File: src/rtl/dmem_bus_pkg.sv
// Shared definitions for the data-memory bus bridge: FSM encoding,
// default timeout and the strobe-width helper.
package dmem_bus_pkg;

   localparam logic [1:0] ST_IDLE = 2'd0;
   localparam logic [1:0] ST_REQ  = 2'd1;
   localparam logic [1:0] ST_RESP = 2'd2;
   localparam logic [1:0] ST_DONE = 2'd3;

   localparam int DEFAULT_TIMEOUT = 255;

   // One strobe bit per byte lane.
   function automatic int strb_width(input int data_w);
      return data_w / 8;
   endfunction

endpackage

File: src/rtl/bus_timeout_counter.sv
// Cycle counter bounding how long a bus transaction may stay outstanding.
// tc is high while the count sits at TIMEOUT_CYCLES-1; the count holds
// there so it never wraps back into a non-terminal value.
module bus_timeout_counter #(
   parameter int TIMEOUT_CYCLES = 255
) (
   input  logic clk,
   input  logic rst,
   input  logic clr,
   input  logic en,
   output logic tc
);

   localparam int CNT_W = (TIMEOUT_CYCLES > 1) ? $clog2(TIMEOUT_CYCLES) : 1;
   localparam logic [CNT_W-1:0] TERM = CNT_W'(TIMEOUT_CYCLES - 1);

   logic [CNT_W-1:0] count;

   // Clear at transaction start, count while outstanding, saturate at terminal.
   always_ff @(posedge clk or posedge rst) begin
      if (rst)
         count <= '0;
      else if (clr)
         count <= '0;
      else if (en && (count != TERM))
         count <= count + CNT_W'(1);
   end

   assign tc = (count == TERM);

endmodule

File: src/rtl/dmem_bus_bridge.sv
// Bridges the core's single-cycle load/store port onto a valid/ready
// request + response bus. The core is stalled while a transaction is
// outstanding; completion is a one-cycle DONE state that releases the stall,
// presents load data and flags slave errors or timeouts.
module dmem_bus_bridge
   import dmem_bus_pkg::*;
#(
   parameter int ADDR_W         = 32,
   parameter int DATA_W         = 32,
   parameter int TIMEOUT_CYCLES = DEFAULT_TIMEOUT
) (
   input  logic                clk_in,
   input  logic                rst_in,
   input  logic                core_rd_req_in,
   input  logic                core_wr_req_in,
   input  logic [ADDR_W-1:0]   core_addr_in,
   input  logic [DATA_W-1:0]   core_wdata_in,
   input  logic [DATA_W/8-1:0] core_wr_mask_in,
   output logic                core_stall_out,
   output logic [DATA_W-1:0]   core_rdata_out,
   output logic                core_bus_err_out,
   output logic                bus_valid_out,
   input  logic                bus_ready_in,
   output logic                bus_we_out,
   output logic [ADDR_W-1:0]   bus_addr_out,
   output logic [DATA_W-1:0]   bus_wdata_out,
   output logic [DATA_W/8-1:0] bus_strb_out,
   input  logic                bus_resp_valid_in,
   input  logic                bus_resp_err_in,
   input  logic [DATA_W-1:0]   bus_rdata_in
);

   localparam int STRB_W = strb_width(DATA_W);

   logic [1:0]        state;
   logic [1:0]        state_nxt;
   logic              req_any;
   logic              start;
   logic              in_req;
   logic              in_resp;
   logic              in_done;
   logic              complete;
   logic              tmo_tc;
   logic              timeout;

   logic              we_q;
   logic [ADDR_W-1:0] addr_q;
   logic [DATA_W-1:0] wdata_q;
   logic [STRB_W-1:0] strb_q;
   logic              err_q;
   logic [DATA_W-1:0] rdata_q;

   assign req_any = core_rd_req_in | core_wr_req_in;
   assign in_req  = (state == ST_REQ);
   assign in_resp = (state == ST_RESP);
   assign in_done = (state == ST_DONE);
   assign start   = (state == ST_IDLE) & req_any;

   // A response only counts once the request has been accepted, either in
   // the accepting REQ cycle itself or later in RESP.
   assign complete = bus_resp_valid_in & ((in_req & bus_ready_in) | in_resp);
   // A genuine response in the terminal cycle wins over the timeout.
   assign timeout  = (in_req | in_resp) & tmo_tc & ~complete;

   bus_timeout_counter #(
      .TIMEOUT_CYCLES(TIMEOUT_CYCLES)
   ) u_timeout (
      .clk (clk_in),
      .rst (rst_in),
      .clr (start),
      .en  (in_req | in_resp),
      .tc  (tmo_tc)
   );

   // Next-state selection for the IDLE -> REQ -> RESP -> DONE sequence.
   always_comb begin
      state_nxt = state;
      case (state)
         ST_IDLE: if (req_any) state_nxt = ST_REQ;
         ST_REQ: begin
            if (complete || timeout) state_nxt = ST_DONE;
            else if (bus_ready_in)   state_nxt = ST_RESP;
         end
         ST_RESP: if (complete || timeout) state_nxt = ST_DONE;
         ST_DONE: state_nxt = ST_IDLE;
         default: state_nxt = ST_IDLE;
      endcase
   end

   // State register; reset aborts any outstanding transaction immediately.
   always_ff @(posedge clk_in or posedge rst_in) begin
      if (rst_in) state <= ST_IDLE;
      else        state <= state_nxt;
   end

   // Capture the request at start (write wins over read) and record the outcome.
   always_ff @(posedge clk_in or posedge rst_in) begin
      if (rst_in) begin
         we_q    <= 1'b0;
         addr_q  <= '0;
         wdata_q <= '0;
         strb_q  <= '0;
         err_q   <= 1'b0;
         rdata_q <= '0;
      end else begin
         if (start) begin
            we_q    <= core_wr_req_in;
            addr_q  <= core_addr_in;
            wdata_q <= core_wdata_in;
            strb_q  <= core_wr_req_in ? core_wr_mask_in : {STRB_W{1'b1}};
         end
         if (complete) begin
            err_q <= bus_resp_err_in;
            if (!we_q) rdata_q <= bus_resp_err_in ? '0 : bus_rdata_in;
         end else if (timeout) begin
            err_q <= 1'b1;
            if (!we_q) rdata_q <= '0;
         end
      end
   end

   assign core_stall_out   = ~rst_in & (start | in_req | in_resp);
   assign core_rdata_out   = rdata_q;
   assign core_bus_err_out = in_done & err_q;
   assign bus_valid_out    = in_req;
   assign bus_we_out       = we_q;
   assign bus_addr_out     = addr_q;
   assign bus_wdata_out    = wdata_q;
   assign bus_strb_out     = strb_q;

endmodule

File: config.mk
export PLATFORM = ihp-sg13g2
export DESIGN_NAME = dmem_bus_bridge
export DESIGN_NICKNAME = d
export VERILOG_FILES = /design/src/rtl/dmem_bus_pkg.sv /design/src/rtl/bus_timeout_counter.sv /design/src/rtl/dmem_bus_bridge.sv
export SDC_FILE = /design/constraint.sdc
export NUM_CORES = 1
export LEC_CHECK = 0
export ABC_AREA = 1
export BUFFER_PORTS_ARGS = -buffer_cell sg13g2_buf_2
export CAP_MARGIN = 25
export CORE_ASPECT_RATIO = 1.2
export CORE_MARGIN = 18
export CORE_UTILIZATION = 54
export DETAILED_ROUTE_END_ITERATION = 16
export PLACE_DENSITY = 0.88
export REMOVE_ABC_BUFFERS = 1
export SLEW_MARGIN = 20
export SYNTH_ARGS = -nofsm -noshare
export SYNTH_HDL_FRONTEND = slang
export SYNTH_SLANG_ARGS = --single-unit
File: constraint.sdc
create_clock -name clk_in -period 9.5 [get_ports clk_in]
set_clock_uncertainty 0.15 [all_clocks]
set_input_delay 2.85 -clock clk_in [delete_from_list [all_inputs] [get_ports clk_in]]
set_output_delay 2.85 -clock clk_in [all_outputs]
set_load 0.1 [all_outputs]
==> impl_metrics.toml, run 1 <==
[routing]
routedWlPerCell_um = 29.1
wl_um = 20800
wl_metal4_um = 445
drtIter0Drc = 181
vias = 4124
drc = 0
drt_pass1_iterations = 4
via_per_inst = 5.78
ant_nets = 0
wl_metal2_um = 10200
wl_metal3_um = 10100

[cells_and_area]
final_area_mm2 = 0.0117
syn_to_final_growth_pct = 29.9
drive_above_1_share_pct = 33.2
fillers = 727
antenna_cells = 0
stdcell_count = 714
fin_nets = 823

[run_status]
violations = "max-fanout violations"
status = "complete, but fails checks"

[worst_setup_path]
cp.arrival_ps = 3380
crit_fanout = 3
critical_path_class = "in2out"
cpPeakStageDelay_ps = 210
crit_required_ps = 6500
end_kind = "output pin"
startpoint_type = "primary input"
path_cells = "buf_2 > inv_1 > nand3_1 > inv_1 > buf_2"
cpMaxStageDelayCell = "buf_2"

[clocking]
clock-sinks = 112
cts.path.max_buffers = 2
ctsHoldBuffers = 0
cts_buffers = 17
postCtsSetupRepairBufs = 0
cts_max_level = 4
worstSkewPairLatency_ps = 300
cts.clk_slew.worst_paths_ps = 30
postCtsResizedCells = 0
cts_tree = "built"
clock-root-buffer = "buf_8"

[power_and_ir_drop]
p_leak_nw = 388
cellPowerDensity_mw_per_mm2 = 217
peakVddDrop_mv = 2.09
power.total_w = 0.00254

[grt]
grt_usage_pct = 10.2
grt_pass1_vias = 4232
grt_remaining_overflow = 0
grt_antenna_before_repair = 0
grt_max_degree = 17
grt_pass1_wl_um = 31000

[synthesis]
ys_top_cells_by_count = "112 x dfrbpq_1, 86 x nand2_1, 64 x mux2_1"
synth.avg_cell_area_um2 = 19.4
yosysMostFrequentCell = "dfrbpq_1"
ys_ff_latch = 112
synthCells = 463
yosys.area.top_type = "dfrbpq_1"
synth_area_leaders = "dfrbpq_1 61%, mux2_1 13%, nand2_1 6.9%, nand3_1 3.8%, nor3_1 3.3%"
synth_flop_cell = "dfrbpq_1"
ys_seq_area_share_pct = 61.0
synth_top_area_share_pct = 61.0
syn_area_mm2 = 0.00900
synth_cell_types = 22
ys_warn_count = 1

[placed_design]
postPlaceCellArea_mm2 = 0.0109
dpl.hpwl_um = 16900
gp_congestion = 0.576
dp_cells = 697
buffer_ports.inserted = 210

[floorplan]
die-area_mm2 = 0.0273
die_h_um = 177
taps = 0
start_util_pct = 54.7
rows = 37
coreArea_mm2 = 0.0164
die-width_um = 154
pin_count = 211

[timing]
setup_viol = 0
tns_ps = 0
hold_viol = 0
grt_setup_unrepaired = "false"
fin_crit_sh_pct = 67.1
holdWs_ps = 142
layout_min_cycle_time_ps = 6380
max_slew_margin_pct = 87.6
drv_fanout = 1
finalMaxSlewViolations = 0
max_slew.worst_pin.slew_ps = 311
fmax_mhz = 157

[worst_hold_path]
min_path_type = "reg2reg"

[job]
cap_violations = 0
==> through the flow <==
stage | worst slack (ps) | utilization (%)
finish | 3120 | 71.1
floorplan | 1330 | -
CTS | 3110 | 71.1
detailed placement | 3110 | 66.5
global placement | 3120 | 66.5
global route | 3100 | 71.1
==> cells by family after synthesis <==
logic type	synth area share (%)
DFF	61.0
muxes	12.9
AOI/OAI and AO/OA	1.91
xor gates and xnor gates	0.161
and+or+nand+nor	17.0
buffers and inverters	7.10
==> worst max-delay path: cells and delay by family <==
kind	cells	cell delay, ps
AND/OR/NAND/NOR	1	110
buffers and inverters	4	420
==> report_power, final <==
group | switching [W] | total, W | internal, W
sequential | 0.0000756 | 0.000999 | 0.000923
combinational | 0.000889 | 0.00116 | 0.000271
clock | 0.000125 | 0.000377 | 0.000252
==> per-layer routing <==
metal | global-route usage (%) | share of wire [%] | vias up
Metal1 | - | - | 2102
Metal2 | 24.2 | 49 | 1935
Metal3 | 17.4 | 49 | 87
Metal4 | 0.136 | 2.1 | 0
Metal5 | 0 | 0 | -
==> state kept, by name (all words and copies together) (netlist names) <==
signal           cells
bus_we_out           1
err_q                1
bus_wdata_out       32
state                2
bus_addr_out        32
u_timeout.count      8
core_rdata_out      32
bus_strb_out         4
==> final timing paths <==
| kind | from | end | slack, ps | cells after the start |
|---|---|---|---|---|
| hold reg to reg | core_rdata_out[20]$_DFFE_PP0P_ | core_rdata_out[20]$_DFFE_PP0P_ | 140 | 2 |
| setup reg to reg | state[0]$_DFFE_PP0P_ | core_rdata_out[24]$_DFFE_PP0P_ | 7510 | 10 |
| setup / recovery | rst_in | core_stall_out | 3120 | 5 |
| hold / removal | core_rdata_out[20]$_DFFE_PP0P_ | core_rdata_out[20]$_DFFE_PP0P_ | 140 | 2 |
| max in group asynchronous | rst_in | core_rdata_out[30]$_DFFE_PP0P_ | 5490 | 6 |
| min in group asynchronous | rst_in | bus_addr_out[1]$_DFFE_PP0P_ | 2950 | 3 |
==> final cells by class <==
cell class / instances / area, um^2 / area share (%)
repair buffers: 261 / 2280 / 19.5
clock buffers: 17 / 749 / 6.41
inverters: 55 / 303 / 2.59
flip-flops and latches: 112 / 5490 / 46.9
multi-input cells: 269 / 2880 / 24.6
==> placed cells by master (no fill, tap or decap) <==
master	n
a21o_1	1
a21oi_1	7
a21oi_2	1
a22oi_1	5
buf_1	51
buf_16	16
buf_2	210
buf_8	1
dfrbpq_1	112
inv_1	53
inv_2	2
mux2_1	64
nand2_1	86
nand2_2	5
nand2b_1	4
nand3_1	38
nor2_1	14
nor2_2	2
nor2b_1	5
nor3_1	33
o21ai_1	3
xnor2_1	1
(Power assumes the default switching activity.)
==> run 2, diff against run 1 <==
--- a/config.mk
+++ b/config.mk
@@ -10,9 +10,9 @@
 export CAP_MARGIN = 25
 export CORE_ASPECT_RATIO = 1.2
 export CORE_MARGIN = 18
-export CORE_UTILIZATION = 54
+export CORE_UTILIZATION = 50
 export DETAILED_ROUTE_END_ITERATION = 16
-export PLACE_DENSITY = 0.88
+export PLACE_DENSITY = 0.82
 export REMOVE_ABC_BUFFERS = 1
 export SLEW_MARGIN = 20
 export SYNTH_ARGS = -nofsm -noshare
==> constraint.sdc (replaced) <==
create_clock -name clk_in -period 6.6 [get_ports clk_in]
set_clock_uncertainty 0.15 [all_clocks]
set_input_delay 1.98 -clock clk_in [delete_from_list [all_inputs] [get_ports clk_in]]
set_output_delay 1.98 -clock clk_in [all_outputs]
set_load 0.1 [all_outputs]
==> run 2 against run 1 <==
The flow still finishes with violations (max-fanout violations). Via count decreased by 2.4%. Sequential share of layout area decreased by 0.087 points. First-iteration DRC count down 7.7%. Flip-flop and latch count unchanged. Critical endpoint unchanged.
==> impl_metrics.toml, run 2 (synthesis results as in run 1) <==
[worst_setup_path]
crit_fanout = 6
critical_path_class = "in2out"
r2r_cells = 8
crit_required_ps = 4470
startpoint_type = "primary input"
cp.arrival_ps = 2560
end_kind = "output pin"

[placed_design]
buffer_ports.inserted = 210
dp_slack_ps = 1880
dpl.hpwl_um = 16200
gp_congestion = 0.598

[timing]
finalMaxSlewViolations = 0
postLayoutSetupSlackWorst_ps = 1910
grt_setup_unrepaired = "false"
setup_viol = 0
fin_crit_sh_pct = 71.1
hold_viol = 0
tns_ps = 0
layout_min_cycle_time_ps = 4690
max_slew.worst_pin.slew_ps = 238
fmax_mhz = 213
max_slew_margin_pct = 90.5
drv_fanout = 1

[floorplan]
pin_count = 211
die_h_um = 183
die-width_um = 158
coreArea_mm2 = 0.0175
die-area_mm2 = 0.0290
taps = 0
start_util_pct = 51.4
rows = 38

[clocking]
cts.path.max_buffers = 2
cts_max_level = 4
cts_tree = "built"
cts.clk_slew.worst_paths_ps = 30
cts_buffers = 17
clock-root-buffer = "buf_8"
postCtsSetupRepairBufs = 0
clock-sinks = 112
worstSkewPairLatency_ps = 290
postCtsResizedCells = 0
ctsHoldBuffers = 0

[run_status]
status = "complete, but fails checks"
violations = "max-fanout violations"

[cells_and_area]
layout_common_cells = "210 x buf_2, 112 x dfrbpq_1, 86 x nand2_1, 64 x mux2_1, 54 x buf_1"
fillers = 809
fin_nets = 826
antenna_cells = 0
drive_above_1_share_pct = 33.1
layout_commonest_cell = "buf_2"
syn_to_final_growth_pct = 30.1

[grt]
grt_usage_pct = 9.04
grt_remaining_overflow = 0
grt_max_degree = 17
grt_pass1_vias = 4229
grt_pass1_wl_um = 29800
grt_antenna_before_repair = 0

[routing]
drc = 0
drtIter0Drc = 167
drt_pass1_iterations = 4
via_per_inst = 5.61
ant_nets = 0
routedWlPerCell_um = 27.0
vias = 4024
wl_um = 19300

[power_and_ir_drop]
cellPowerDensity_mw_per_mm2 = 310
swShare_pct = 42.6
p_leak_nw = 455
peakVddDrop_mv = 2.91
p_switching_w = 0.00155
p_seq_share_pct = 39.5
intPower_w = 0.00208
power_frac_comb_pct = 45.7
clockPowerShare_pct = 14.9

[job]
cap_violations = 0

[worst_hold_path]
min_path_type = "reg2reg"
hold_path_depth = 2
[run 2: cell count changes in the layout (fill, tap and decap cells not counted), sizes merged]
cell,delta
buf,+3
[run 2: through the flow]
stage	hold slack (ps)	instance area (um^2)	instances	utilization, %	total power, W
5_1_grt	160	11700	717	66.9	0.00375
2_1_floorplan	125	8670	436	-	0.00278
4_1_cts	146	11700	717	66.9	0.00365
3_5_place_dp	138	11000	700	62.6	0.00310
6_report	142	11700	717	66.9	0.00363
3_3_place_gp	132	11000	700	62.6	0.00307
[run 2: metal layers]
layer | vias to the layer above | track usage [%] | wire length, um
Metal5 | - | 0 | 4
Metal4 | 2 | 0 | 289
Metal3 | 64 | 15.6 | 9610
Metal2 | 1857 | 21.2 | 9430
Metal1 | 2101 | - | -
[run 2: cell type report]
type / instances / area, um^2 / share of cell area [%]
multi-input combinational: 269 / 2880 / 24.6
timing repair buffer: 264 / 2300 / 19.6
inverter: 55 / 303 / 2.59
sequential: 112 / 5490 / 46.8
clock buffer: 17 / 749 / 6.40
[run 2: worst paths after layout]
path	from	to	slack [ps]
setup / recovery	rst_in	core_stall_out	1910
min in group asynchronous	rst_in	bus_addr_out[9]$_DFFE_PP0P_	1900
max in group asynchronous	rst_in	bus_wdata_out[2]$_DFFE_PP0P_	3490
hold / removal	core_rdata_out[0]$_DFFE_PP0P_	core_rdata_out[0]$_DFFE_PP0P_	140
setup reg to reg	state[0]$_DFFE_PP0P_	bus_addr_out[25]$_DFFE_PP0P_	4640
hold reg to reg	core_rdata_out[0]$_DFFE_PP0P_	core_rdata_out[0]$_DFFE_PP0P_	140
[run 2: critical path, cell delays in order]
cell and delay, ps:
buf_2 60, inv_1 150, nand3_1 120, inv_1 40
buf_2 210
[run 2: power by group through the flow]
stage               sequential [W]  clock (W)  combinational (W)
floorplan                  0.00234          0           0.000441
finish                     0.00143   0.000540            0.00166
global placement           0.00143          0            0.00164
detailed placement         0.00144          0            0.00166
CTS                        0.00143   0.000548            0.00166
global route               0.00145   0.000573            0.00172
==> run 3, diff against run 2 <==
--- a/config.mk
+++ b/config.mk
@@ -10,9 +10,9 @@
 export CAP_MARGIN = 25
 export CORE_ASPECT_RATIO = 1.2
 export CORE_MARGIN = 18
-export CORE_UTILIZATION = 50
+export CORE_UTILIZATION = 45
 export DETAILED_ROUTE_END_ITERATION = 16
-export PLACE_DENSITY = 0.82
+export PLACE_DENSITY = 0.78
 export REMOVE_ABC_BUFFERS = 1
 export SLEW_MARGIN = 20
 export SYNTH_ARGS = -nofsm -noshare
==> constraint.sdc (replaced) <==
create_clock -name clk_in -period 4.1 [get_ports clk_in]
set_clock_uncertainty 0.15 [all_clocks]
set_input_delay 1.23 -clock clk_in [delete_from_list [all_inputs] [get_ports clk_in]]
set_output_delay 1.23 -clock clk_in [all_outputs]
set_load 0.1 [all_outputs]
==> run 3 against run 2 <==
The run still ends with max-fanout violations unresolved. Worst hold slack improved by 0.78 ps. First-iteration DRC count rose by 0.60%. Sequential power rose by 62%. Combinational power rose by 60%. Core utilization fell by 6.7 points. Setup slack got worse by 1000 ps. Clock-buffer cell count did not move. Total power rose by 60%. Register-to-register slack got worse by 2200 ps. Flip-flop and latch count did not move. Critical path type unchanged. Highest routed layer is now Metal4.
==> impl_metrics.toml, run 3 (synthesis results as in run 1) <==
[power_and_ir_drop]
power.total_w = 0.00582
peakVddDrop_mv = 7.66
p_switching_w = 0.00247
p_seq_share_pct = 39.6
clockPowerShare_pct = 14.9
swShare_pct = 42.4
p_leak_nw = 575
cellPowerDensity_mw_per_mm2 = 498
power_frac_comb_pct = 45.5
intPower_w = 0.00335

[cells_and_area]
final_area_mm2 = 0.0117
antenna_cells = 0
layout_commonest_cell = "buf_2"
syn_to_final_growth_pct = 30.0
fillers = 961
fin_nets = 825
drive_above_1_share_pct = 33.1
layout_common_cells = "210 x buf_2, 112 x dfrbpq_1, 86 x nand2_1, 64 x mux2_1"

[grt]
grt_usage_pct = 7.91
grt_pass1_vias = 4218
grt_pass1_wl_um = 28600
grt_remaining_overflow = 0
grt_antenna_before_repair = 0
grt_max_degree = 17

[floorplan]
taps = 0
die_h_um = 191
die-area_mm2 = 0.0315
die-width_um = 165
pin_count = 211
coreArea_mm2 = 0.0195
rows = 40
start_util_pct = 46.3

[routing]
drtIter0Drc = 168
wl_metal3_um = 9590
wl_um = 18800
wl_metal2_um = 9060
ant_nets = 0
drc = 0
drt_pass1_iterations = 4
wl_metal4_um = 183
vias = 3924
via_per_inst = 5.48
routedWlPerCell_um = 26.3

[placed_design]
gp_congestion = 0.597
buffer_ports.inserted = 210
dpl.hpwl_um = 15800
postPlaceCellArea_mm2 = 0.0110

[timing]
drv_fanout = 1
max_slew_margin_pct = 88.3
max_slew.worst_pin.slew_ps = 293
hold_viol = 0
setup_viol = 0
finalMaxSlewViolations = 0
fmax_mhz = 310
layout_min_cycle_time_ps = 3220
fin_crit_sh_pct = 78.6
grt_setup_unrepaired = "false"

[clocking]
clock-sinks = 112
cts_tree = "built"
cts.path.max_buffers = 2
worstSkewPairLatency_ps = 300
cts.clk_slew.worst_paths_ps = 30
postCtsSetupRepairBufs = 0
cts_max_level = 4
clock-root-buffer = "buf_8"
cts_buffers = 17
ctsHoldBuffers = 0
postCtsResizedCells = 0

[worst_setup_path]
cpMaxStageDelayCell = "buf_2"
cpPeakStageDelay_ps = 210
critical_path.top_delay_family = "buffers and inverters"
cp.arrival_ps = 1840
startpoint_type = "primary input"
path_cells = "buf_2 > inv_1 > nand3_1 > inv_1 > buf_2"
critical_path_class = "in2out"
end_kind = "output pin"
crit_fanout = 8
crit_required_ps = 2720
critPathBufInv = 4

[worst_hold_path]
min_path_type = "reg2reg"

[run_status]
status = "complete, but fails checks"
violations = "max-fanout violations"

[job]
cap_violations = 0
## run 3: cell types whose count changed in the layout (fill, tap and decap cells not counted)
cell and delta:
buf_1 -1
## run 3: metrics by stage
step	hold WS (ps)	utilization (%)	setup TNS (ps)	setup WS, ps	cells
2_1_floorplan	125	-	-829	-829	436
3_3_place_gp	134	56.3	0	853	699
3_5_place_dp	136	56.3	0	816	699
4_1_cts	145	60.2	0	815	716
5_1_grt	159	60.2	0	799	716
6_report	143	60.2	0	876	716
## run 3: power by group through the flow
stage               sequential [W]  combinational (W)  clock [W]
finish                     0.00231            0.00265   0.000866
global route               0.00235            0.00277   0.000917
CTS                        0.00231            0.00267   0.000883
detailed placement         0.00232            0.00265          0
global placement           0.00232            0.00264          0
floorplan                  0.00377           0.000710          0
## run 3: final cells by class
class / count / area [um^2] / area share [%]
clock buffer: 17 / 749 / 6.40
multi-input combinational: 269 / 2880 / 24.6
inverter: 55 / 303 / 2.59
sequential: 112 / 5490 / 46.9
timing repair buffer: 263 / 2290 / 19.6
## run 3: path summary, 6_finish.rpt
| kind | from | endpoint | slack [ps] | cells past startpoint |
|---|---|---|---|---|
| worst max-delay path | rst_in | core_stall_out | 880 | 5 |
| min in group asynchronous | rst_in | bus_addr_out[6]$_DFFE_PP0P_ | 1180 | 2 |
| worst min-delay path | core_rdata_out[20]$_DFFE_PP0P_ | core_rdata_out[20]$_DFFE_PP0P_ | 140 | 2 |
| max in group asynchronous | rst_in | core_rdata_out[9]$_DFFE_PP0P_ | 1730 | 6 |
| worst min register to register | core_rdata_out[20]$_DFFE_PP0P_ | core_rdata_out[20]$_DFFE_PP0P_ | 140 | 2 |
| worst max register to register | state[0]$_DFFE_PP0P_ | bus_wdata_out[5]$_DFFE_PP0P_ | 2390 | 6 |
## run 3: routing by layer
metal / vias to the layer above / share of wire, % / track usage, %
Metal5: - / 0 / 0
Metal4: 0 / 0.97 / 0
Metal3: 43 / 51 / 14.1
Metal2: 1787 / 48 / 17.8
Metal1: 2094 / - / -
## run 3: tightest hold or removal path, delay by kind of cell, from the launching register on
kind / cells / cell delay, ps
and+or+nand+nor: 2 / 80
DFF: 1 / 180
